## src/rtl/gray_pkg.sv

```systemverilog
// Shared types and helpers for the Gray-code step tracker: FSM states, direction codes
// and a 4-bit Gray-to-binary function.
package gray_pkg;

  typedef enum logic [2:0] {
    IDLE  = 3'd0,
    INIT  = 3'd1,
    TRACK = 3'd2,
    HOLD  = 3'd3,
    ERROR = 3'd4
  } state_e;

  localparam logic DIR_UP = 1'b1;
  localparam logic DIR_DN = 1'b0;

  localparam int GRAY_W = 4;

  // Each binary bit is the XOR of all Gray bits at or above it.
  function automatic logic [GRAY_W-1:0] gray2bin(input logic [GRAY_W-1:0] g);
    logic [GRAY_W-1:0] b;
    b[GRAY_W-1] = g[GRAY_W-1];
    for (int i = GRAY_W - 2; i >= 0; i--) begin
      b[i] = b[i+1] ^ g[i];
    end
    return b;
  endfunction

endpackage

```

## src/rtl/gray_bin_conv.sv

```systemverilog
// Combinational WIDTH-bit Gray-to-binary converter.
module gray_bin_conv
  import gray_pkg::*;
#(
  parameter int WIDTH = 4
) (
  input  logic [WIDTH-1:0] g,
  output logic [WIDTH-1:0] b
);

  if (WIDTH == GRAY_W) begin : g_pkg_fn
    assign b = gray2bin(g);
  end else begin : g_generic
    for (genvar i = 0; i < WIDTH; i++) begin : g_bit
      assign b[i] = ^g[WIDTH-1:i];
    end
  end

endmodule

```

## src/rtl/gray4_step_tracker.sv

```systemverilog
// Stability-filtered Gray position tracker with +1/-1 step reporting over valid/ready.
// Optional macro GRAY_TRACK_ERR_RESYNC_EN: skips resync with a one-cycle err pulse instead of locking.
module gray4_step_tracker
  import gray_pkg::*;
#(
  parameter int WIDTH      = 4,
  parameter int POS_W      = 16,
  parameter int STABLE_CYC = 3
) (
  input  logic             clk,
  input  logic             rst_n,
  input  logic             en,
  input  logic             clr,
  input  logic [WIDTH-1:0] g_in,
  input  logic             step_ready,
  output logic             step_valid,
  output logic             step_dir,
  output logic [POS_W-1:0] pos,
  output logic [WIDTH-1:0] bin_out,
  output logic             err,
  output logic             busy
);

  localparam int              CNT_W    = 4;
  localparam logic [CNT_W-1:0] CNT_MAX = CNT_W'(STABLE_CYC);
  localparam logic [WIDTH-1:0] DELTA_UP = WIDTH'(1);
  localparam logic [WIDTH-1:0] DELTA_DN = {WIDTH{1'b1}};

  state_e           state_q, state_d;
  logic [WIDTH-1:0] s_q, s_d;
  logic [WIDTH-1:0] ref_q, ref_d;
  logic [WIDTH-1:0] bin_q, bin_d;
  logic [CNT_W-1:0] cnt_q, cnt_d;
  logic [POS_W-1:0] pos_q, pos_d;
  logic             valid_q, valid_d;
  logic             dir_q, dir_d;
  logic             err_q, err_d;
  logic             busy_q, busy_d;

  logic [WIDTH-1:0] bin_s, bin_ref, delta;
  logic             stable, accept;

  gray_bin_conv #(.WIDTH(WIDTH)) u_conv_s   (.g(s_q),   .b(bin_s));
  gray_bin_conv #(.WIDTH(WIDTH)) u_conv_ref (.g(ref_q), .b(bin_ref));

  assign delta  = bin_s - bin_ref;
  assign stable = (cnt_q == CNT_MAX);
  // A pending step blocks new acceptance, so each event is handed over before the next.
  assign accept = stable && (s_q != ref_q) && !valid_q;

  // Input sampler and stability run-length counter
  always_comb begin
    s_d   = g_in;
    cnt_d = cnt_q;
    if (g_in != s_q) begin
      cnt_d = CNT_W'(1);
    end else if (cnt_q < CNT_MAX) begin
      cnt_d = cnt_q + CNT_W'(1);
    end else begin
      cnt_d = cnt_q;
    end
  end

  // Next-state, position, handshake and error logic
  always_comb begin
    state_d = state_q;
    ref_d   = ref_q;
    bin_d   = bin_q;
    pos_d   = pos_q;
    dir_d   = dir_q;
    valid_d = valid_q && !step_ready;
`ifdef GRAY_TRACK_ERR_RESYNC_EN
    err_d   = 1'b0;
`else
    err_d   = err_q;
`endif
    if (clr) begin
      state_d = INIT;
      pos_d   = '0;
      err_d   = 1'b0;
      valid_d = 1'b0;
    end else if (!en) begin
      state_d = IDLE;
    end else begin
      case (state_q)
        IDLE: state_d = INIT;
        INIT: begin
          if (stable) begin
            ref_d   = s_q;
            bin_d   = bin_s;
            state_d = TRACK;
          end else begin
            state_d = INIT;
          end
        end
        TRACK: begin
          if (accept && (delta == DELTA_UP || delta == DELTA_DN)) begin
            ref_d   = s_q;
            bin_d   = bin_s;
            valid_d = 1'b1;
            if (delta == DELTA_UP) begin
              pos_d = pos_q + POS_W'(1);
              dir_d = DIR_UP;
            end else begin
              pos_d = pos_q - POS_W'(1);
              dir_d = DIR_DN;
            end
            state_d = step_ready ? TRACK : HOLD;
          end else if (accept) begin
`ifdef GRAY_TRACK_ERR_RESYNC_EN
            ref_d   = s_q;
            bin_d   = bin_s;
            err_d   = 1'b1;
            state_d = TRACK;
`else
            err_d   = 1'b1;
            state_d = ERROR;
`endif
          end else begin
            state_d = TRACK;
          end
        end
        HOLD: begin
          if (valid_q && step_ready) begin
            state_d = TRACK;
          end else begin
            state_d = HOLD;
          end
        end
        ERROR:   state_d = ERROR;
        default: state_d = IDLE;
      endcase
    end
    busy_d = (state_d == TRACK) || (state_d == HOLD);
  end

  // State and output registers
  always_ff @(posedge clk or negedge rst_n) begin
    if (!rst_n) begin
      state_q <= IDLE;
      s_q     <= '0;
      cnt_q   <= '0;
      ref_q   <= '0;
      bin_q   <= '0;
      pos_q   <= '0;
      valid_q <= 1'b0;
      dir_q   <= 1'b0;
      err_q   <= 1'b0;
      busy_q  <= 1'b0;
    end else begin
      state_q <= state_d;
      s_q     <= s_d;
      cnt_q   <= cnt_d;
      ref_q   <= ref_d;
      bin_q   <= bin_d;
      pos_q   <= pos_d;
      valid_q <= valid_d;
      dir_q   <= dir_d;
      err_q   <= err_d;
      busy_q  <= busy_d;
    end
  end

  assign step_valid = valid_q;
  assign step_dir   = dir_q;
  assign pos        = pos_q;
  assign bin_out    = bin_q;
  assign err        = err_q;
  assign busy       = busy_q;

endmodule

```

## config.mk

```make
export PLATFORM = asap7
export DESIGN_NAME = gray4_step_tracker
export DESIGN_NICKNAME = d
export VERILOG_FILES = /design/src/rtl/gray_pkg.sv /design/src/rtl/gray_bin_conv.sv /design/src/rtl/gray4_step_tracker.sv
export SDC_FILE = /design/constraint.sdc
export NUM_CORES = 1
export LEC_CHECK = 0
export ABC_AREA = 1
export BUFFER_PORTS_ARGS = -buffer_cell BUFx3_ASAP7_75t_R
export CAP_MARGIN = 20
export CORE_MARGIN = 1
export CORE_UTILIZATION = 65
export CORNER = BC
export DETAILED_ROUTE_END_ITERATION = 12
export GPL_TIMING_DRIVEN = 0
export PLACE_DENSITY = 0.88
export SLEW_MARGIN = 15
export SYNTH_ARGS = -nofsm -noshare
export SYNTH_HDL_FRONTEND = slang
export SYNTH_SLANG_ARGS = --single-unit
```

## constraint.sdc

```tcl
# times in ps, capacitances in fF
create_clock -name clk -period 920 [get_ports clk]
set_clock_uncertainty 20 [all_clocks]
set_input_delay 0 -clock clk [delete_from_list [all_inputs] [get_ports clk]]
set_output_delay 0 -clock clk [all_outputs]
set_load 2 [all_outputs]
```

## asap7_excerpts/config.mk

```make
# From asap7/config.mk (excerpt)
# A value set with ?= is a default, which the design's own settings replace.
export DONT_USE_CELLS          = *x1p*_ASAP7* *xp*_ASAP7*
export DONT_USE_CELLS          += SDF* ICG*
export IO_PLACER_H             ?= M4
export IO_PLACER_V             ?= M5
export PLACE_DENSITY ?= 0.60
export MIN_ROUTING_LAYER       ?= M2
export MIN_CLK_ROUTING_LAYER   ?= M4
export MAX_ROUTING_LAYER       ?= M7
```

## asap7_excerpts/tech.lef

```lef
# From asap7/lef/asap7_tech_1x_201209.lef (excerpt)
LAYER M1
  TYPE ROUTING ;
  DIRECTION VERTICAL ;
  PITCH 0.036 ;
  WIDTH 0.018 ;
END M1
LAYER M2
  TYPE ROUTING ;
  DIRECTION HORIZONTAL ;
  WIDTH 0.018 ;
  PITCH 0.045 0.036 ;
END M2
LAYER M3
  TYPE ROUTING ;
  DIRECTION VERTICAL ;
  PITCH 0.036 ;
  WIDTH 0.018 ;
END M3
LAYER M4
  TYPE ROUTING ;
  DIRECTION HORIZONTAL ;
  PITCH 0.048 ;
  WIDTH 0.024 ;
END M4
LAYER M5
  TYPE ROUTING ;
  DIRECTION VERTICAL ;
  PITCH 0.048 ;
  WIDTH 0.024 ;
END M5
LAYER M6
  TYPE ROUTING ;
  DIRECTION HORIZONTAL ;
  PITCH 0.064 ;
  WIDTH 0.032 ;
END M6
LAYER M7
  TYPE ROUTING ;
  DIRECTION VERTICAL ;
  PITCH 0.064 ;
  WIDTH 0.032 ;
  TYPE ROUTING ;
  DIRECTION VERTICAL ;
END M7
# From asap7/lef/asap7sc7p5t_28_R_1x_220121a.lef (excerpt)
SITE asap7sc7p5t
  CLASS CORE ;
  SIZE 0.054 BY 0.270 ;
END asap7sc7p5t
```

## asap7_excerpts/setRC.tcl

```tcl
# From asap7/setRC.tcl (excerpt)
# Resistance in kohm and capacitance in fF, per um of wire. Final timing uses extracted values instead.
set_layer_rc -layer M2 -resistance 4.62311E-02 -capacitance 1.84542E-01
set_layer_rc -layer M3 -resistance 3.63251E-02 -capacitance 1.53955E-01
set_layer_rc -layer M4 -resistance 2.03083E-02 -capacitance 1.89434E-01
set_layer_rc -layer M5 -resistance 1.93005E-02 -capacitance 1.71593E-01
set_layer_rc -layer M6 -resistance 1.18619E-02 -capacitance 1.76146E-01
set_layer_rc -layer M7 -resistance 1.25311E-02 -capacitance 1.47030E-01
set_wire_rc -signal -resistance 3.23151E-02 -capacitance 1.73323E-01
set_wire_rc -clock -resistance 5.13971E-02 -capacitance 1.44549E-01
```

## asap7_excerpts/cells.lib

```liberty
/* An excerpt, not the whole library; the values are those that the flow read. Cells: for some kinds
   of gate, the type with the most total area after synthesis of run 1. Some cells of the worst
   setup path after layout of run 1 are included. Delay tables are given for some arcs of that path.
   Further tables are examples, with their first few index points only. Units and nominal
   conditions, the same in each file, are given once. Everything else is left out. */
/* asap7/lib/NLDM/asap7sc7p5t_INVBUF_RVT_FF_nldm_220122.lib.gz */
library (asap7sc7p5t_INVBUF_RVT_FF_nldm_211120) {
  delay_model : table_lookup;
  capacitive_load_unit (1,ff);
  leakage_power_unit : "1pW";
  time_unit : "1ps";
  voltage_unit : "1V";
  input_threshold_pct_fall : 50;
  input_threshold_pct_rise : 50;
  nom_temperature : 0;
  nom_voltage : 0.77;
  output_threshold_pct_fall : 50;
  output_threshold_pct_rise : 50;
  slew_lower_threshold_pct_fall : 10;
  slew_lower_threshold_pct_rise : 10;
  slew_upper_threshold_pct_fall : 90;
  slew_upper_threshold_pct_rise : 90;
  operating_conditions (PVT_0P77V_0C) {
    process : 1;
    temperature : 0;
    voltage : 0.77;
  }
  lu_table_template (delay_template_7x7_x1) {
    variable_1 : input_net_transition;
    variable_2 : total_output_net_capacitance;
  }
  cell (BUFx2_ASAP7_75t_R) {
    area : 0.0729;
    pin (Y) {
      direction : output;
      function : "A";
      max_capacitance : 92.16;
      timing () {
        related_pin : "A";
        timing_sense : positive_unate;
        timing_type : combinational;
        cell_fall (delay_template_7x7_x1) {
          index_1 ("5, 10, 20, 40, 80, 160, 320");
          index_2 ("1.44, 2.88, 5.76, 11.52, 23.04, 46.08, 92.16");
          values ( \
            "13.3951, 15.6055, 19.421, 26.363, 39.8217, 66.6058, 120.096", \
            "15.033, 17.2451, 21.0313, 27.9712, 41.4448, 68.2199, 121.71", \
            "18.1586, 20.3794, 24.1683, 31.066, 44.5322, 71.325, 124.821", \
            "22.9131, 25.2633, 29.1814, 36.1697, 49.6531, 76.4239, 129.922", \
            "29.5341, 32.0679, 36.0939, 43.2757, 56.7233, 83.4518, 136.725", \
            "38.7051, 41.5085, 45.8997, 53.2235, 66.7106, 93.3994, 146.873", \
            "51.8613, 55.0698, 59.9474, 67.7138, 81.4166, 108.192, 161.789" \
          );
        }
      }
    }
    pin (A) {
      direction : input;
      capacitance : 0.577042;
    }
  }
}
/* asap7/lib/NLDM/asap7sc7p5t_OA_RVT_FF_nldm_211120.lib.gz */
library (asap7sc7p5t_OA_RVT_FF_nldm_211120) {
  lu_table_template (delay_template_7x7_x1) {
    variable_1 : input_net_transition;
    variable_2 : total_output_net_capacitance;
  }
  power_lut_template (power_template_7x7_x1) {
    variable_1 : input_transition_time;
    variable_2 : total_output_net_capacitance;
  }
  cell (OAI21x1_ASAP7_75t_R) {
    area : 0.11664;
    leakage_power () {
      value : 91.5746;
    }
    pin (Y) {
      direction : output;
      function : "(!A1 * !A2) + (!B)";
      max_capacitance : 46.08;
      timing () {
        related_pin : "A2";
        timing_sense : negative_unate;
        timing_type : combinational;
        cell_fall (delay_template_7x7_x1) {
          index_1 ("5, 10, 20, 40, 80, 160, 320");
          index_2 ("0.72, 1.44, 2.88, 5.76, 11.52, 23.04, 46.08");
          values ( \
            "6.1407, 7.62529, 10.5357, 16.291, 27.7669, 50.6991, 96.5487", \
            "7.03989, 8.62288, 11.5487, 17.3292, 28.7951, 51.7664, 97.5718", \
            "8.36556, 10.1542, 13.3661, 19.3591, 30.8321, 53.7934, 99.5353", \
            "10.1684, 12.3779, 16.1787, 22.8269, 34.9538, 57.8568, 103.512", \
            "12.2802, 15.118, 19.957, 28.0669, 41.8763, 65.9036, 111.606", \
            "14.4928, 18.3007, 24.6923, 35.2034, 52.0272, 79.6169, 127.832", \
            "16.2646, 21.3055, 29.7408, 43.5864, 65.4117, 99.0525, 155.253" \
          );
        }
      }
      internal_power () {
        related_pin : "B";
        when : "(!A1 * A2)";
        rise_power (power_template_7x7_x1) {
          index_1 ("5, 10, 20");
          index_2 ("0.72, 1.44, 2.88");
          values ( \
            "0.448331, 0.457, 0.469057", \
            "0.437945, 0.443176, 0.454229", \
            "0.438069, 0.442039, 0.446175" \
          );
        }
      }
    }
    pin (A1) {
      direction : input;
      capacitance : 1.23921;
    }
    pin (A2) {
      direction : input;
      capacitance : 1.07892;
    }
    pin (B) {
      direction : input;
      capacitance : 1.37889;
    }
  }
}
/* asap7/lib/NLDM/asap7sc7p5t_SIMPLE_RVT_FF_nldm_211120.lib.gz */
library (asap7sc7p5t_SIMPLE_RVT_FF_nldm_250407) {
  lu_table_template (delay_template_7x7) {
    variable_1 : input_net_transition;
    variable_2 : total_output_net_capacitance;
  }
  cell (NAND2x1_ASAP7_75t_R) {
    area : 0.08748;
    cell_leakage_power : 73.0228;
    leakage_power () {
      value : 73.0228;
    }
    pin (Y) {
      direction : output;
      function : "(!A) + (!B)";
      max_capacitance : 46.08;
    }
    pin (A) {
      direction : input;
      capacitance : 1.07898;
    }
    pin (B) {
      direction : input;
      capacitance : 1.08055;
    }
  }
  cell (NOR3x1_ASAP7_75t_R) {
    area : 0.16038;
    pin (Y) {
      direction : output;
      function : "(!A * !B * !C)";
      max_capacitance : 46.08;
      timing () {
        related_pin : "B";
        timing_sense : negative_unate;
        timing_type : combinational;
        cell_fall (delay_template_7x7) {
          index_1 ("5, 10, 20, 40, 80, 160, 320");
          index_2 ("0.72, 1.44, 2.88, 5.76, 11.52, 23.04, 46.08");
          values ( \
            "8.40637, 10.2052, 13.6794, 20.475, 33.9215, 60.7056, 114.203", \
            "9.85096, 11.6699, 15.1826, 22.0241, 35.4982, 62.2836, 115.812", \
            "12.4117, 14.5672, 18.2707, 25.1415, 38.6709, 65.4916, 119.049", \
            "15.9457, 18.6904, 23.5015, 31.4062, 45.0915, 71.9408, 125.494", \
            "20.7883, 24.4235, 30.5755, 40.8467, 57.4381, 84.9124, 138.49", \
            "27.8126, 32.4058, 40.4233, 53.8723, 75.5262, 109.448, 164.545", \
            "38.0671, 43.9657, 54.4301, 71.7294, 100.177, 144.355, 213.124" \
          );
        }
      }
    }
    pin (A) {
      direction : input;
      capacitance : 1.43523;
    }
    pin (B) {
      direction : input;
      capacitance : 1.39649;
    }
    pin (C) {
      direction : input;
      capacitance : 1.3572;
    }
  }
  cell (XOR2x2_ASAP7_75t_R) {
    area : 0.16038;
    cell_leakage_power : 157.72;
    leakage_power () {
      value : 157.72;
    }
    pin (Y) {
      direction : output;
      function : "(A * !B) + (!A * B)";
      max_capacitance : 92.16;
    }
    pin (A) {
      direction : input;
      capacitance : 0.995826;
    }
    pin (B) {
      direction : input;
      capacitance : 1.08174;
    }
  }
}
/* asap7/lib/NLDM/asap7sc7p5t_SEQ_RVT_FF_nldm_220123.lib */
library (asap7sc7p5t_SEQ_RVT_FF_nldm_220123) {
  power_lut_template (passive_power_template_7x1) {
    variable_1 : input_transition_time;
  }
  cell (DFFASRHQNx1_ASAP7_75t_R) {
    area : 0.37908;
    leakage_power () {
      value : 190.671;
    }
    pin (QN) {
      direction : output;
      function : "IQN";
      max_capacitance : 46.08;
    }
    pin (CLK) {
      direction : input;
      capacitance : 0.503152;
      internal_power () {
        when : "(!D * !RESETN * !SETN * !QN)";
        rise_power (passive_power_template_7x1) {
          index_1 ("5, 10, 20");
          values ( \
            "0.3345, 0.32966, 0.324972" \
          );
        }
      }
    }
    pin (D) {
      direction : input;
      capacitance : 0.623429;
    }
    pin (RESETN) {
      direction : input;
      capacitance : 0.802909;
    }
    pin (SETN) {
      direction : input;
      capacitance : 1.16446;
    }
    ff (IQN,IQNN) {
      clear : "!SETN";
      clocked_on : "CLK";
      next_state : "!D";
      preset : "!RESETN";
    }
  }
}
```

Cells and area after synthesis of run 1, for the excerpt's cell types
{"cell": "DFFASRHQNx1", "n": 37, "area_um2": 14.026}
{"cell": "OAI21x1", "n": 55, "area_um2": 6.415}
{"cell": "XOR2x2", "n": 24, "area_um2": 3.849}
{"cell": "NAND2x1", "n": 36, "area_um2": 3.149}
{"cell": "BUFx2", "n": 6, "area_um2": 0.437}
{"cell": "NOR3x1", "n": 1, "area_um2": 0.160}
{"cell": "other types (27)", "n": 204, "area_um2": 18.415}
{"cell": "all cells", "n": 363, "area_um2": 46.452}

Worst setup path after layout of run 1, arc by arc
Extracted parasitics: loads include the wires, and delays are computed at the effective capacitance, not at the whole load.
{"block": "layout_path_start", "path_type": "reg-to-reg", "launch_clk_at_ps": 41.1}
{"cell": "DFFASRHQNx1", "pins": "CLK->QN", "edge_in_out": "rise->fall", "wire_delay_in_ps": 0.0, "in_slew_ps": 30.7, "fanout": 1, "load_fF": 1.56, "cell_delay_ps": 47.4, "out_arrival_ps": 88.5}
{"cell": "BUFx6f", "pins": "A->Y", "edge_in_out": "fall->fall", "wire_delay_in_ps": 0.2, "in_slew_ps": 19.9, "fanout": 6, "load_fF": 6.07, "cell_delay_ps": 18.0, "out_arrival_ps": 106.7}
{"cell": "XOR2x2", "pins": "B->Y", "edge_in_out": "fall->rise", "wire_delay_in_ps": 0.5, "in_slew_ps": 9.2, "fanout": 6, "load_fF": 7.62, "cell_delay_ps": 34.1, "out_arrival_ps": 141.3}
{"cell": "NAND2x1", "pins": "B->Y", "edge_in_out": "rise->fall", "wire_delay_in_ps": 1.0, "in_slew_ps": 28.6, "fanout": 2, "load_fF": 2.54, "cell_delay_ps": 14.2, "out_arrival_ps": 156.4}
{"cell": "AOI21x1", "pins": "A2->Y", "edge_in_out": "fall->rise", "wire_delay_in_ps": 0.3, "in_slew_ps": 19.2, "fanout": 1, "load_fF": 1.45, "cell_delay_ps": 12.6, "out_arrival_ps": 169.3}
{"cell": "NOR2x1", "pins": "B->Y", "edge_in_out": "rise->fall", "wire_delay_in_ps": 0.2, "in_slew_ps": 16.3, "fanout": 1, "load_fF": 1.29, "cell_delay_ps": 10.0, "out_arrival_ps": 179.5}
{"cell": "NAND2x1", "pins": "A->Y", "edge_in_out": "fall->rise", "wire_delay_in_ps": 0.2, "in_slew_ps": 12.5, "fanout": 2, "load_fF": 2.31, "cell_delay_ps": 14.6, "out_arrival_ps": 194.2}
{"cell": "INVx1", "pins": "A->Y", "edge_in_out": "rise->fall", "wire_delay_in_ps": 0.2, "in_slew_ps": 19.6, "fanout": 1, "load_fF": 1.68, "cell_delay_ps": 10.7, "out_arrival_ps": 205.2}
{"cell": "FAx1", "pins": "CI->SN", "edge_in_out": "fall->rise", "wire_delay_in_ps": 0.1, "in_slew_ps": 13.3, "fanout": 2, "load_fF": 2.22, "cell_delay_ps": 45.8, "out_arrival_ps": 251.1}
{"cell": "NOR3x1", "pins": "B->Y", "edge_in_out": "rise->fall", "wire_delay_in_ps": 0.1, "in_slew_ps": 51.4, "fanout": 3, "load_fF": 3.75, "cell_delay_ps": 28.0, "out_arrival_ps": 279.2}
{"cell": "INVx1", "pins": "A->Y", "edge_in_out": "fall->rise", "wire_delay_in_ps": 0.2, "in_slew_ps": 32.8, "fanout": 1, "load_fF": 1.29, "cell_delay_ps": 13.2, "out_arrival_ps": 292.7}
{"cell": "AOI21x1", "pins": "B->Y", "edge_in_out": "rise->fall", "wire_delay_in_ps": 0.1, "in_slew_ps": 15.9, "fanout": 6, "load_fF": 5.17, "cell_delay_ps": 16.2, "out_arrival_ps": 309.0}
{"cell": "BUFx2", "pins": "A->Y", "edge_in_out": "fall->fall", "wire_delay_in_ps": 0.9, "in_slew_ps": 30.0, "fanout": 10, "load_fF": 9.65, "cell_delay_ps": 30.1, "out_arrival_ps": 340.0}
{"cell": "FAx1", "pins": "CI->CON", "edge_in_out": "fall->rise", "wire_delay_in_ps": 0.7, "in_slew_ps": 29.9, "fanout": 2, "load_fF": 2.75, "cell_delay_ps": 31.9, "out_arrival_ps": 372.5}
{"cell": "OAI21x1", "pins": "B->Y", "edge_in_out": "rise->fall", "wire_delay_in_ps": 0.2, "in_slew_ps": 48.7, "fanout": 1, "load_fF": 1.13, "cell_delay_ps": 14.4, "out_arrival_ps": 387.1}
{"cell": "OAI21x1", "pins": "A2->Y", "edge_in_out": "fall->rise", "wire_delay_in_ps": 0.1, "in_slew_ps": 17.1, "fanout": 5, "load_fF": 5.57, "cell_delay_ps": 22.7, "out_arrival_ps": 409.8}
{"cell": "AOI21x1", "pins": "A2->Y", "edge_in_out": "rise->fall", "wire_delay_in_ps": 0.7, "in_slew_ps": 38.9, "fanout": 4, "load_fF": 5.26, "cell_delay_ps": 21.2, "out_arrival_ps": 431.7}
{"cell": "OAI21x1", "pins": "A2->Y", "edge_in_out": "fall->rise", "wire_delay_in_ps": 0.6, "in_slew_ps": 32.1, "fanout": 2, "load_fF": 1.86, "cell_delay_ps": 15.9, "out_arrival_ps": 448.2}
{"cell": "OAI21x1", "pins": "A2->Y", "edge_in_out": "rise->fall", "wire_delay_in_ps": 0.2, "in_slew_ps": 20.1, "fanout": 1, "load_fF": 1.25, "cell_delay_ps": 9.7, "out_arrival_ps": 458.1}
{"cell": "OAI21x1", "pins": "A2->Y", "edge_in_out": "fall->rise", "wire_delay_in_ps": 0.1, "in_slew_ps": 21.9, "fanout": 1, "load_fF": 0.77, "cell_delay_ps": 11.0, "out_arrival_ps": 469.2}
{"block": "layout_path_end", "arrival_time_ps": 469.3, "required_time_ps": 927.6, "slack_ps": 458.3}

==> impl_metrics.csv, run 1 <==
group,metric,value,unit
timing,worst_pin_slew,130,ps
floorplan,die_h,10.5,um
grt,grt_overflow_total,0,
pwr,power.density,6550,nW/um2
synthesis,ys.warnings.count,1,
layout,area_growth,21.6,%
setup_path,rr_worst_depth,19,
floorplan,initial_core_util,0.659,
routing,route.detailed.drc,0,
status,status,"completed",
synthesis,synthTopCellsByCount,"INVx1, OAI21x1, DFFASRHQNx1",
synthesis,netlist_area,46.5,um2
floorplan,num_rows,31,
grt,grt.total_usage,0.103,
routing,firstDrtPassIters,2,
synthesis,synth_top_area_frac,0.302,
layout,finalNonFillerCells,545,
synthesis,ys_ff_latch,37,
routing,dr_wl_m4,67,um
floorplan,dieArea,109,um2
setup_path,slowest_delay,47,ps
routing,wirelength,879,um
timing,slew_headroom,0.593,
place,numPortBuffers,32,
pwr,ir_drop,1.90,mV
grt,grt_max_degree,38,
routing,ant_nets,0,
floorplan,io_pins,33,
timing,period_needed,462,ps
cts,clockRootBuffer,"BUFx2",
timing,slew_viol_final,0,
setup_path,endpoint_kind,"flop",
setup_path,cp_slowest_cell,"DFFASRHQNx1",
setup_path,critical_path_depth,19,
pwr,finalPower,0.000370,W
timing,fin_crit_sh,0.502,
routing,routed_wire_length_per_instance,1.61,um
place,placedCellCount,493,
setup_path,path_class,"reg2reg",
synthesis,yosys.area.top_type,"DFFASRHQNx1",
cts,htree_levels,2,
layout,design_area,56.5,um2
timing,finalSetupViolations,0,
synthesis,avgSynthCellArea,0.128,um2
place,place.gp.congestion,0.588,
routing,wl_m2,299,um
routing,routed.top_layer,"M5",
min_path,hold_depth,7,
setup_path,crit_arrival,469,ps
synthesis,synth_flop_cell,"DFFASRHQNx1",
synthesis,synthArstFlopShare,1.00,
routing,vias_per_cell,6.36,
job,drv_cap,0,
floorplan,core_area,70.5,um2
timing,tns,0,ps
cts,cts_inserted_buffers,5,
setup_path,cp-start-kind,"flop",
setup_path,path_cells,"BUFx6f > XOR2x2 > NAND2x1 > AOI21x1 > NOR2x1 > NAND2x1 > INVx1 > FAx1 > NOR3x1 > INVx1 > AOI21x1 > BUFx2 > FAx1 > OAI21x1 > OAI21x1 > AOI21x1 > OAI21x1 > OAI21x1 > OAI21x1",
layout,finalNetCount,493,
timing,rsz0062_at_grt,"no",
setup_path,cp_num_buf_inv,4,
place,placed_cell_area,52.6,um2
cts,cts_tree,"built",
routing,dr_wl_m3,488,um
setup_path,cp_top_family,"compound AO/OA/AOI/OAI gates",
synthesis,yosysUniqueCellTypes,33,
grt,grt_pass1_wl,1.48,mm
timing,hold_violations,0,
layout,fin_util,0.801,
cts,clock_latency,41,ps
setup_path,worstPathMaxFanout,10,
synthesis,seq_area_frac_synth,0.302,
pwr,p_leak,33.8,nW
routing,drt_first_iter_violations,53,
timing,fmax,2170,MHz
layout,drive_gt1_frac,0.331,
synthesis,synthCells,363,
setup_path,cp_common_cell,"OAI21x1",
synthesis,yosysMostFrequentCell,"INVx1",
setup_path,cp.required,928,ps
routing,routed-via-count,3468,
cts,cts_sinks,37,
min_path,min_path_type,"in2reg",
cts,clk_pin_slew,31,ps
layout,antennaDiodeCount,0,
synthesis,ys_top_cells_by_area,"DFFASRHQNx1, OAI21x1, XOR2x2",
floorplan,die_x,10.5,um
cts,clockBufferDepth,2,
grt,first_global_vias,3336,
place,dp_hpwl,658,um
## layout make-up
class	count	area [um2]
Multi-Input combinational cell	251	28.5
Inverter	63	2.80
Clock buffer	5	0.365
Tap cell	62	1.81
Tie cell	37	1.62
Fill cell	339	14.0
Buffer	11	1.05
Sequential cell	37	14.0
Clock inverter	3	0.262
Timing Repair Buffer	76	6.01
## registers in the layout, indices dropped and copies added (netlist names)
signal,flops
pos,16
ref_q,4
step_valid,1
step_dir,1
cnt_q,4
bin_out,3
state_q,3
s_q,4
err,1
## where the power goes
group          leakage [nW]  internal, W  switching [W]
registers              3.93    0.0000458     0.00000547
clock network         0.413   0.00000976      0.0000241
logic                  29.4     0.000109       0.000176
## repair_timing
action	in CTS	in global routing
hold endpoints to repair	71	1
hold buffers	43	1
setup buffers	0	0
gates resized for setup	0	0
## through the flow
stage | hold slack, ps | setup WS [ps]
CTS | 2.65 | 463
global placement | -18.7 | 475
detailed placement | -18.6 | 469
global route | 6.31 | 441
finish | 6.15 | 458
floorplan | -36.9 | 503
## logic make-up after synthesis
kind of cell,synth area share
compound gates,0.270
simple gates,0.218
buf+inv,0.0829
flops,0.302
xor+xnor,0.118
fa+ha+maj,0.00879
other cells,0.000942
## per-layer routing
metal	up-vias	track usage
M5	0	0.0241
M2	1934	0.208
M3	155	0.241
M4	28	0.0220
M6	0	0
M7	-	0
M1	1351	-
## cell usage in the layout, fill, tap and decap left out, types with 2 or more instances in the layout
master / netlist / final
TIEHIx1: 1 / 37
INVx2: 3 / 3
XOR2x2: 24 / 24
BUFx6f: 3 / 3
DFFASRHQNx1: 37 / 37
NOR2x1: 24 / 24
AND3x1: 8 / 8
NAND2x1: 36 / 36
BUFx3: 2 / 34
AND2x2: 16 / 16
OAI22x1: 4 / 4
XNOR2x2: 8 / 8
NAND3x1: 5 / 5
NAND2x2: 6 / 6
OAI21x1: 55 / 55
OA21x2: 2 / 2
NOR2x2: 3 / 3
OR4x1: 2 / 2
AO22x1: 3 / 3
BUFx2: 6 / 55
FAx1: 2 / 2
AO21x1: 22 / 22
INVx1: 60 / 60
AOI21x1: 22 / 22
## worst paths after layout
check	endpoint	slack, ps	from
max in group asynchronous	cnt_q[1]	835	rst_n
worst min register to register	bin_out[1]	18	bin_out[1]
worst max-delay path	pos[14]	458	s_q[3]
worst min-delay path	state_q[0]	6	step_ready
min in group asynchronous	pos[10]	9	rst_n
worst max register to register	pos[14]	458	s_q[3]
## tightest hold or removal path, cell delays in order
cell	delay, ps
BUFx2	10
BUFx3	11
BUFx2	12
INVx1	7
AO21x1	14
AO21x1	14
BUFx2	13
Power figures use the tool's default switching activity.
==> run 2: changes to the inputs <==
--- a/config.mk
+++ b/config.mk
@@ -5,15 +5,15 @@
 export SDC_FILE = /design/constraint.sdc
 export NUM_CORES = 1
 export LEC_CHECK = 0
-export ABC_AREA = 1
+export ABC_AREA = 0
 export BUFFER_PORTS_ARGS = -buffer_cell BUFx3_ASAP7_75t_R
 export CAP_MARGIN = 20
 export CORE_MARGIN = 1
-export CORE_UTILIZATION = 65
+export CORE_UTILIZATION = 54
 export CORNER = BC
 export DETAILED_ROUTE_END_ITERATION = 12
 export GPL_TIMING_DRIVEN = 0
-export PLACE_DENSITY = 0.88
+export PLACE_DENSITY = 0.79
 export SLEW_MARGIN = 15
 export SYNTH_ARGS = -nofsm -noshare
 export SYNTH_HDL_FRONTEND = slang
==> constraint.sdc (replaced) <==
# times in ps, capacitances in fF
create_clock -name clk -period 390 [get_ports clk]
set_clock_uncertainty 20 [all_clocks]
set_input_delay 0 -clock clk [delete_from_list [all_inputs] [get_ports clk]]
set_output_delay 0 -clock clk [all_outputs]
set_load 2 [all_outputs]
==> impl_metrics.csv, run 2 <==
group,metric,value,unit
timing,slew_viol_final,0,
layout,finalNetCount,452,
synthesis,ys_top_cells_by_area,"DFFASRHQNx1, XNOR2x2, INVx1",
timing,tns,-184,ps
place,place_ws,-127,ps
cts,clockRootBuffer,"BUFx2",
routing,wirelength,872,um
synthesis,seq_area_frac_synth,0.342,
timing,worst_slack,-43.9,ps
synthesis,ys.warnings.count,1,
grt,grt_pass1_wl,1.42,mm
setup_path,cp-start-kind,"flop",
place,placed_cell_area,47.2,um2
cts,cts_tree,"built",
routing,vias_per_cell,6.52,
timing,worst_pin_slew,120,ps
pwr,power.density,12300,nW/um2
layout,design_area,53.3,um2
synthesis,netlist_area,41.0,um2
synthesis,synthArstFlopShare,1.00,
setup_path,endpoint_kind,"flop",
setup_path,path_class,"reg2reg",
setup_path,reg2reg_slack,-44,ps
layout,antennaDiodeCount,0,
timing,period_needed,434,ps
place,numPortBuffers,31,
routing,drt_first_iter_violations,63,
grt,first_global_vias,3082,
layout,fillers,387,
cts,clockBufferDepth,2,
place,dp_hpwl,559,um
grt,grt.total_usage,0.0971,
routing,routed_wire_length_per_instance,1.73,um
setup_path,cp.required,398,ps
synthesis,avgSynthCellArea,0.136,um2
timing,finalSetupViolations,5,
layout,largest_reg_flops,16,
setup_path,worstPathMaxFanout,3,
routing,dr_wl_m4,98,um
timing,slew_headroom,0.624,
layout,layout_commonest_cell,"BUFx3",
synthesis,synthCells,302,
floorplan,die_x,10.7,um
synthesis,yosys.area.top_type,"DFFASRHQNx1",
synthesis,ys_ff_latch,37,
layout,drive_gt1_frac,0.455,
timing,fin_crit_sh,1.11,
routing,route.detailed.drc,0,
status,violations,"setup timing",
place,place.gp.congestion,0.565,
cts,clk_pin_slew,26,ps
timing,hold_violations,0,
routing,ant_nets,0,
routing,dr_wl_m3,451,um
synthesis,synth_top_area_frac,0.342,
timing,fmax,2300,MHz
routing,wl_m2,298,um
layout,area_growth,30.0,%
status,status,"finished with violations",
pwr,ir_drop,3.34,mV
cts,htree_levels,2,
min_path,min_path_type,"in2async",
cts,cts_inserted_buffers,5,
routing,firstDrtPassIters,4,
synthesis,yosysMostFrequentCell,"INVx1",
grt,grt_overflow_total,0,
grt,grt_max_degree,38,
floorplan,dieArea,115,um2
cts,cts_sinks,37,
routing,routed-via-count,3286,
floorplan,num_rows,31,
floorplan,io_pins,33,
synthesis,synthTopCellsByCount,"INVx1, DFFASRHQNx1, AO21x1",
timing,rsz0062_at_grt,"yes",
setup_path,crit_arrival,442,ps
floorplan,core_area,72.3,um2
cts,clock_latency,40,ps
pwr,p_leak,33.8,nW
synthesis,yosysUniqueCellTypes,38,
floorplan,initial_core_util,0.567,
synthesis,synth_flop_cell,"DFFASRHQNx1",
floorplan,die_h,10.7,um
job,drv_cap,0,
layout,final_cell_mix,"BUFx3, BUFx2, INVx1",
-- run 2: cell count changes after synthesis, sizes merged, moves of 16 or more --
cell	before	now
INV	63	46
OAI21	55	6
NOR2	27	6
XNOR2	9	28
AOI21	22	4
XOR2	25	6
OA21	2	18
NAND2	42	16
-- run 2: cells by family after synthesis --
kind of cell | after synthesis | synth area share
flops | 37 | 0.342
xor+xnor | 34 | 0.136
other cells | 1 | 0.00107
buf+inv | 63 | 0.0832
fa+ha+maj | 2 | 0.00995
compound gates | 71 | 0.205
simple gates | 94 | 0.223
-- run 2: worst paths after layout --
| check | start | endpoint | cells after the start |
|---|---|---|---|
| max | ref_q[2] | pos[12] | 17 |
| min reg2reg | cnt_q[2] | cnt_q[2] | 1 |
| min in group clk | en | pos[7] | 6 |
| max in group asynchronous | rst_n | ref_q[0] | 5 |
| min | rst_n | cnt_q[1] | 5 |
| max reg2reg | ref_q[2] | pos[12] | 17 |
-- run 2: report_power, final --
group	leakage, nW	internal, W	switching [W]
clock network	0.750	0.0000576	0.0000486
logic	29.0	0.000240	0.000193
registers	4.01	0.000108	0.00000896
-- run 2: final cells by class --
cell class,count,area [um2],area share
multi-input combinational,201,23.6,0.442
inverter,46,2.04,0.0383
sequential,37,14.0,0.263
tie,37,1.62,0.0303
tap,62,1.81,0.0339
clock buffer,8,0.948,0.0178
timing repair buffer,97,7.87,0.148
buffer,16,1.43,0.0268
-- run 2: timing repair --
item	4_1_cts	5_1_grt
setup endpoints to repair	22	6
gates resized for setup	0	6
setup buffers	20	4
hold endpoints to repair	67	0
pin swaps	13	11
hold buffers	42	0
-- run 2: per-stage QoR --
step                       util  hold slack [ps]  instances  power, W
final                     0.738             4.29        504  0.000657
after global routing      0.738             6.10        504  0.000677
after CTS                 0.733             4.46        501  0.000637
after detailed placement  0.653            -18.5        431  0.000475
after global placement    0.653            -18.7        431  0.000470
after floorplan               -            -36.9        338  0.000440
-- run 2: per-layer routing --
metal	GRT usage	vias to the layer above	share of wire
M7	0	-	0
M6	0	0	0
M5	0.0244	0	0.028
M4	0.0288	30	0.11
M3	0.203	231	0.52
M2	0.215	1774	0.34
M1	-	1251	-
-- run 2: worst max-delay path: stages, from the launching register on --
cell and delay [ps]:
DFFASRHQNx1 51, XNOR2x1 20, XNOR2x2 29, XOR2x2 27
AND2x4 15, FAx1 35, OR2x2 21, AO211x2 19
INVx3 8, FAx1 20, INVx1 17, OR4x1 29
OR3x1 24, OR4x1 27, INVx1 7, OA21x2 15
XNOR2x2 21, AND2x4 13
==> run 3: changes to the inputs <==
--- a/config.mk
+++ b/config.mk
@@ -5,11 +5,11 @@
 export SDC_FILE = /design/constraint.sdc
 export NUM_CORES = 1
 export LEC_CHECK = 0
-export ABC_AREA = 0
+export ABC_AREA = 1
 export BUFFER_PORTS_ARGS = -buffer_cell BUFx3_ASAP7_75t_R
 export CAP_MARGIN = 20
 export CORE_MARGIN = 1
-export CORE_UTILIZATION = 54
+export CORE_UTILIZATION = 55
 export CORNER = BC
 export DETAILED_ROUTE_END_ITERATION = 12
 export GPL_TIMING_DRIVEN = 0
==> impl_metrics.csv, run 3 (synthesis results as in run 1) <==
group,metric,value,unit
floorplan,initial_core_util,0.571,
pwr,p_leak,39.0,nW
place,numPortBuffers,32,
job,drv_cap,0,
setup_path,path_cells,"BUFx6f > XOR2x2 > BUFx3 > XOR2x2 > FAx1 > BUFx3 > NOR3x2 > OAI21x1 > BUFx3 > XOR2x2 > NAND2x1 > OAI21x1 > AOI21x1 > OAI21x1 > OAI21x1 > OAI21x1",
routing,firstDrtPassIters,3,
min_path,worstHoldStart,"en",
setup_path,cp_top_family,"XOR/XNOR gates",
timing,worst_pin_slew,124,ps
cts,clk_pin_slew,28,ps
floorplan,die_x,11.2,um
place,dp_hpwl,657,um
cts,clockBufferDepth,2,
setup_path,worstSetupStartpoint,"s_q[2]",
layout,drive_gt1_frac,0.400,
layout,antennaDiodeCount,0,
grt,grt.total_usage,0.0961,
timing,worst_slack,-3.67,ps
cts,clockRootBuffer,"BUFx2",
cts,htree_levels,2,
routing,route.detailed.drc,0,
cts,cts_sinks,37,
timing,period_needed,394,ps
cts,cts_inserted_buffers,5,
routing,drt_first_iter_violations,63,
setup_path,slowest_delay,46,ps
routing,dr_wl_m3,548,um
grt,grt_max_degree,38,
floorplan,die_h,11.2,um
timing,slew_viol_final,0,
setup_path,cp_num_buf_inv,4,
setup_path,path_class,"reg2reg",
routing,ant_nets,0,
timing,rsz0062_at_grt,"yes",
place,place.gp.congestion,0.567,
setup_path,worstPathMaxFanout,4,
setup_path,rr_worst_depth,16,
min_path,hold_end,"state_q[0]",
setup_path,r2r_start,"s_q[2]",
min_path,min_path_type,"in2reg",
pwr,ir_drop,6.91,mV
routing,wirelength,940,um
timing,tns,-12.5,ps
layout,layout_commonest_cell,"BUFx3",
routing,dr_wl_m4,60,um
grt,grt_overflow_total,0,
layout,finalNetCount,528,
routing,routed_wire_length_per_instance,1.61,um
grt,grt_pass1_wl,1.56,mm
routing,routed-via-count,3526,
place,place_ws,-47.4,ps
layout,regArea,14.0,um2
setup_path,cp_common_cell,"OAI21x1",
floorplan,core_area,81.3,um2
grt,first_global_vias,3599,
setup_path,cp-start-kind,"flop",
status,violations,"setup timing",
layout,largest_reg_flops,16,
layout,multi_input_area,29.2,um2
status,status,"finished with violations",
timing,finalSetupViolations,6,
cts,clock_latency,40,ps
cts,cts_tree,"built",
timing,hold_violations,0,
setup_path,rr_endpoint,"pos[15]",
pwr,power.density,16800,nW/um2
setup_path,cp.required,397,ps
layout,final_cell_mix,"BUFx3, INVx1, OAI21x1",
layout,area_growth,31.1,%
routing,vias_per_cell,6.04,
timing,fin_crit_sh,1.01,
floorplan,num_rows,33,
routing,wl_m2,309,um
timing,slew_headroom,0.614,
setup_path,reg2reg_slack,-4,ps
setup_path,endpoint_kind,"flop",
min_path,hold_depth,6,
setup_path,cp_slowest_cell,"DFFASRHQNx1",
floorplan,dieArea,125,um2
layout,fillers,425,
floorplan,io_pins,33,
timing,fmax,2540,MHz
setup_path,crit_arrival,401,ps
run 3: cell types whose count changed in the layout (fill, tap and decap cells not counted), sizes merged, moves of 16 or more:
cell	before	now
XNOR2	28	9
XOR2	6	25
NAND2	16	42
NOR2	6	27
OAI21	6	55
INV	46	64
AOI21	4	22
OA21	18	2
run 3: how the worst max path moves through the flow:
stage,to,slack [ps],depth (start not counted)
3_5_place_dp,pos[14],-47,19
4_1_cts,pos[14],-0.9,18
5_1_grt,pos[15],-19,19
3_3_place_gp,pos[14],-43,19
2_1_floorplan,pos[10],-20,19
6_report,pos[15],-4,16
run 3: repair_timing:
| item | 4_1_cts | 5_1_grt |
|---|---|---|
| pin swaps | 23 | 18 |
| resized for setup | 7 | 5 |
| endpoints found under the setup margin | 25 | 19 |
| hold endpoints to repair | 70 | 0 |
| gates cloned | 1 | 0 |
| setup buffers | 29 | 9 |
| hold buffers | 41 | 0 |
run 3: metrics by stage:
stage | hold slack, ps | std cells | cell area, um2 | util | power [W]
after floorplan | -36.9 | 399 | 48.3 | - | 0.000738
after global placement | -18.7 | 497 | 53.1 | 0.653 | 0.000785
after detailed placement | -18.4 | 497 | 53.1 | 0.653 | 0.000794
after CTS | 0.753 | 576 | 60.1 | 0.739 | 0.00100
after global routing | 2.60 | 584 | 60.9 | 0.749 | 0.00106
final | 3.65 | 584 | 60.9 | 0.749 | 0.00102
run 3: per-layer routing:
layer,up-vias,part of all wire,track usage
M7,-,0,0
M6,0,0,0
M5,0,0.023,0.0212
M3,128,0.58,0.230
M1,1419,-,-
M2,1952,0.33,0.184
M4,27,0.064,0.0250
run 3: tightest hold or removal path, stage by stage:
cell and delay [ps]:
BUFx2 11, BUFx2 12, BUFx3 11, BUFx2 16
AO21x1 15, BUFx2 13
run 3: power breakdown:
| group | internal (W) | leakage, nW | total (W) | switching, W |
|---|---|---|---|---|
| registers | 0.000108 | 3.93 | 0.000119 | 0.0000107 |
| logic | 0.000343 | 34.3 | 0.000796 | 0.000452 |
| clock network | 0.0000538 | 0.739 | 0.000106 | 0.0000523 |
run 3: area by class of cell:
type,count,area share
buffer,10,0.0177
clock buffer,7,0.0136
clock inverter,1,0.00144
inverter,63,0.0467
multi-input combinational,251,0.479
sequential,37,0.230
tap,66,0.0316
tie,37,0.0266
timing repair buffer,112,0.153
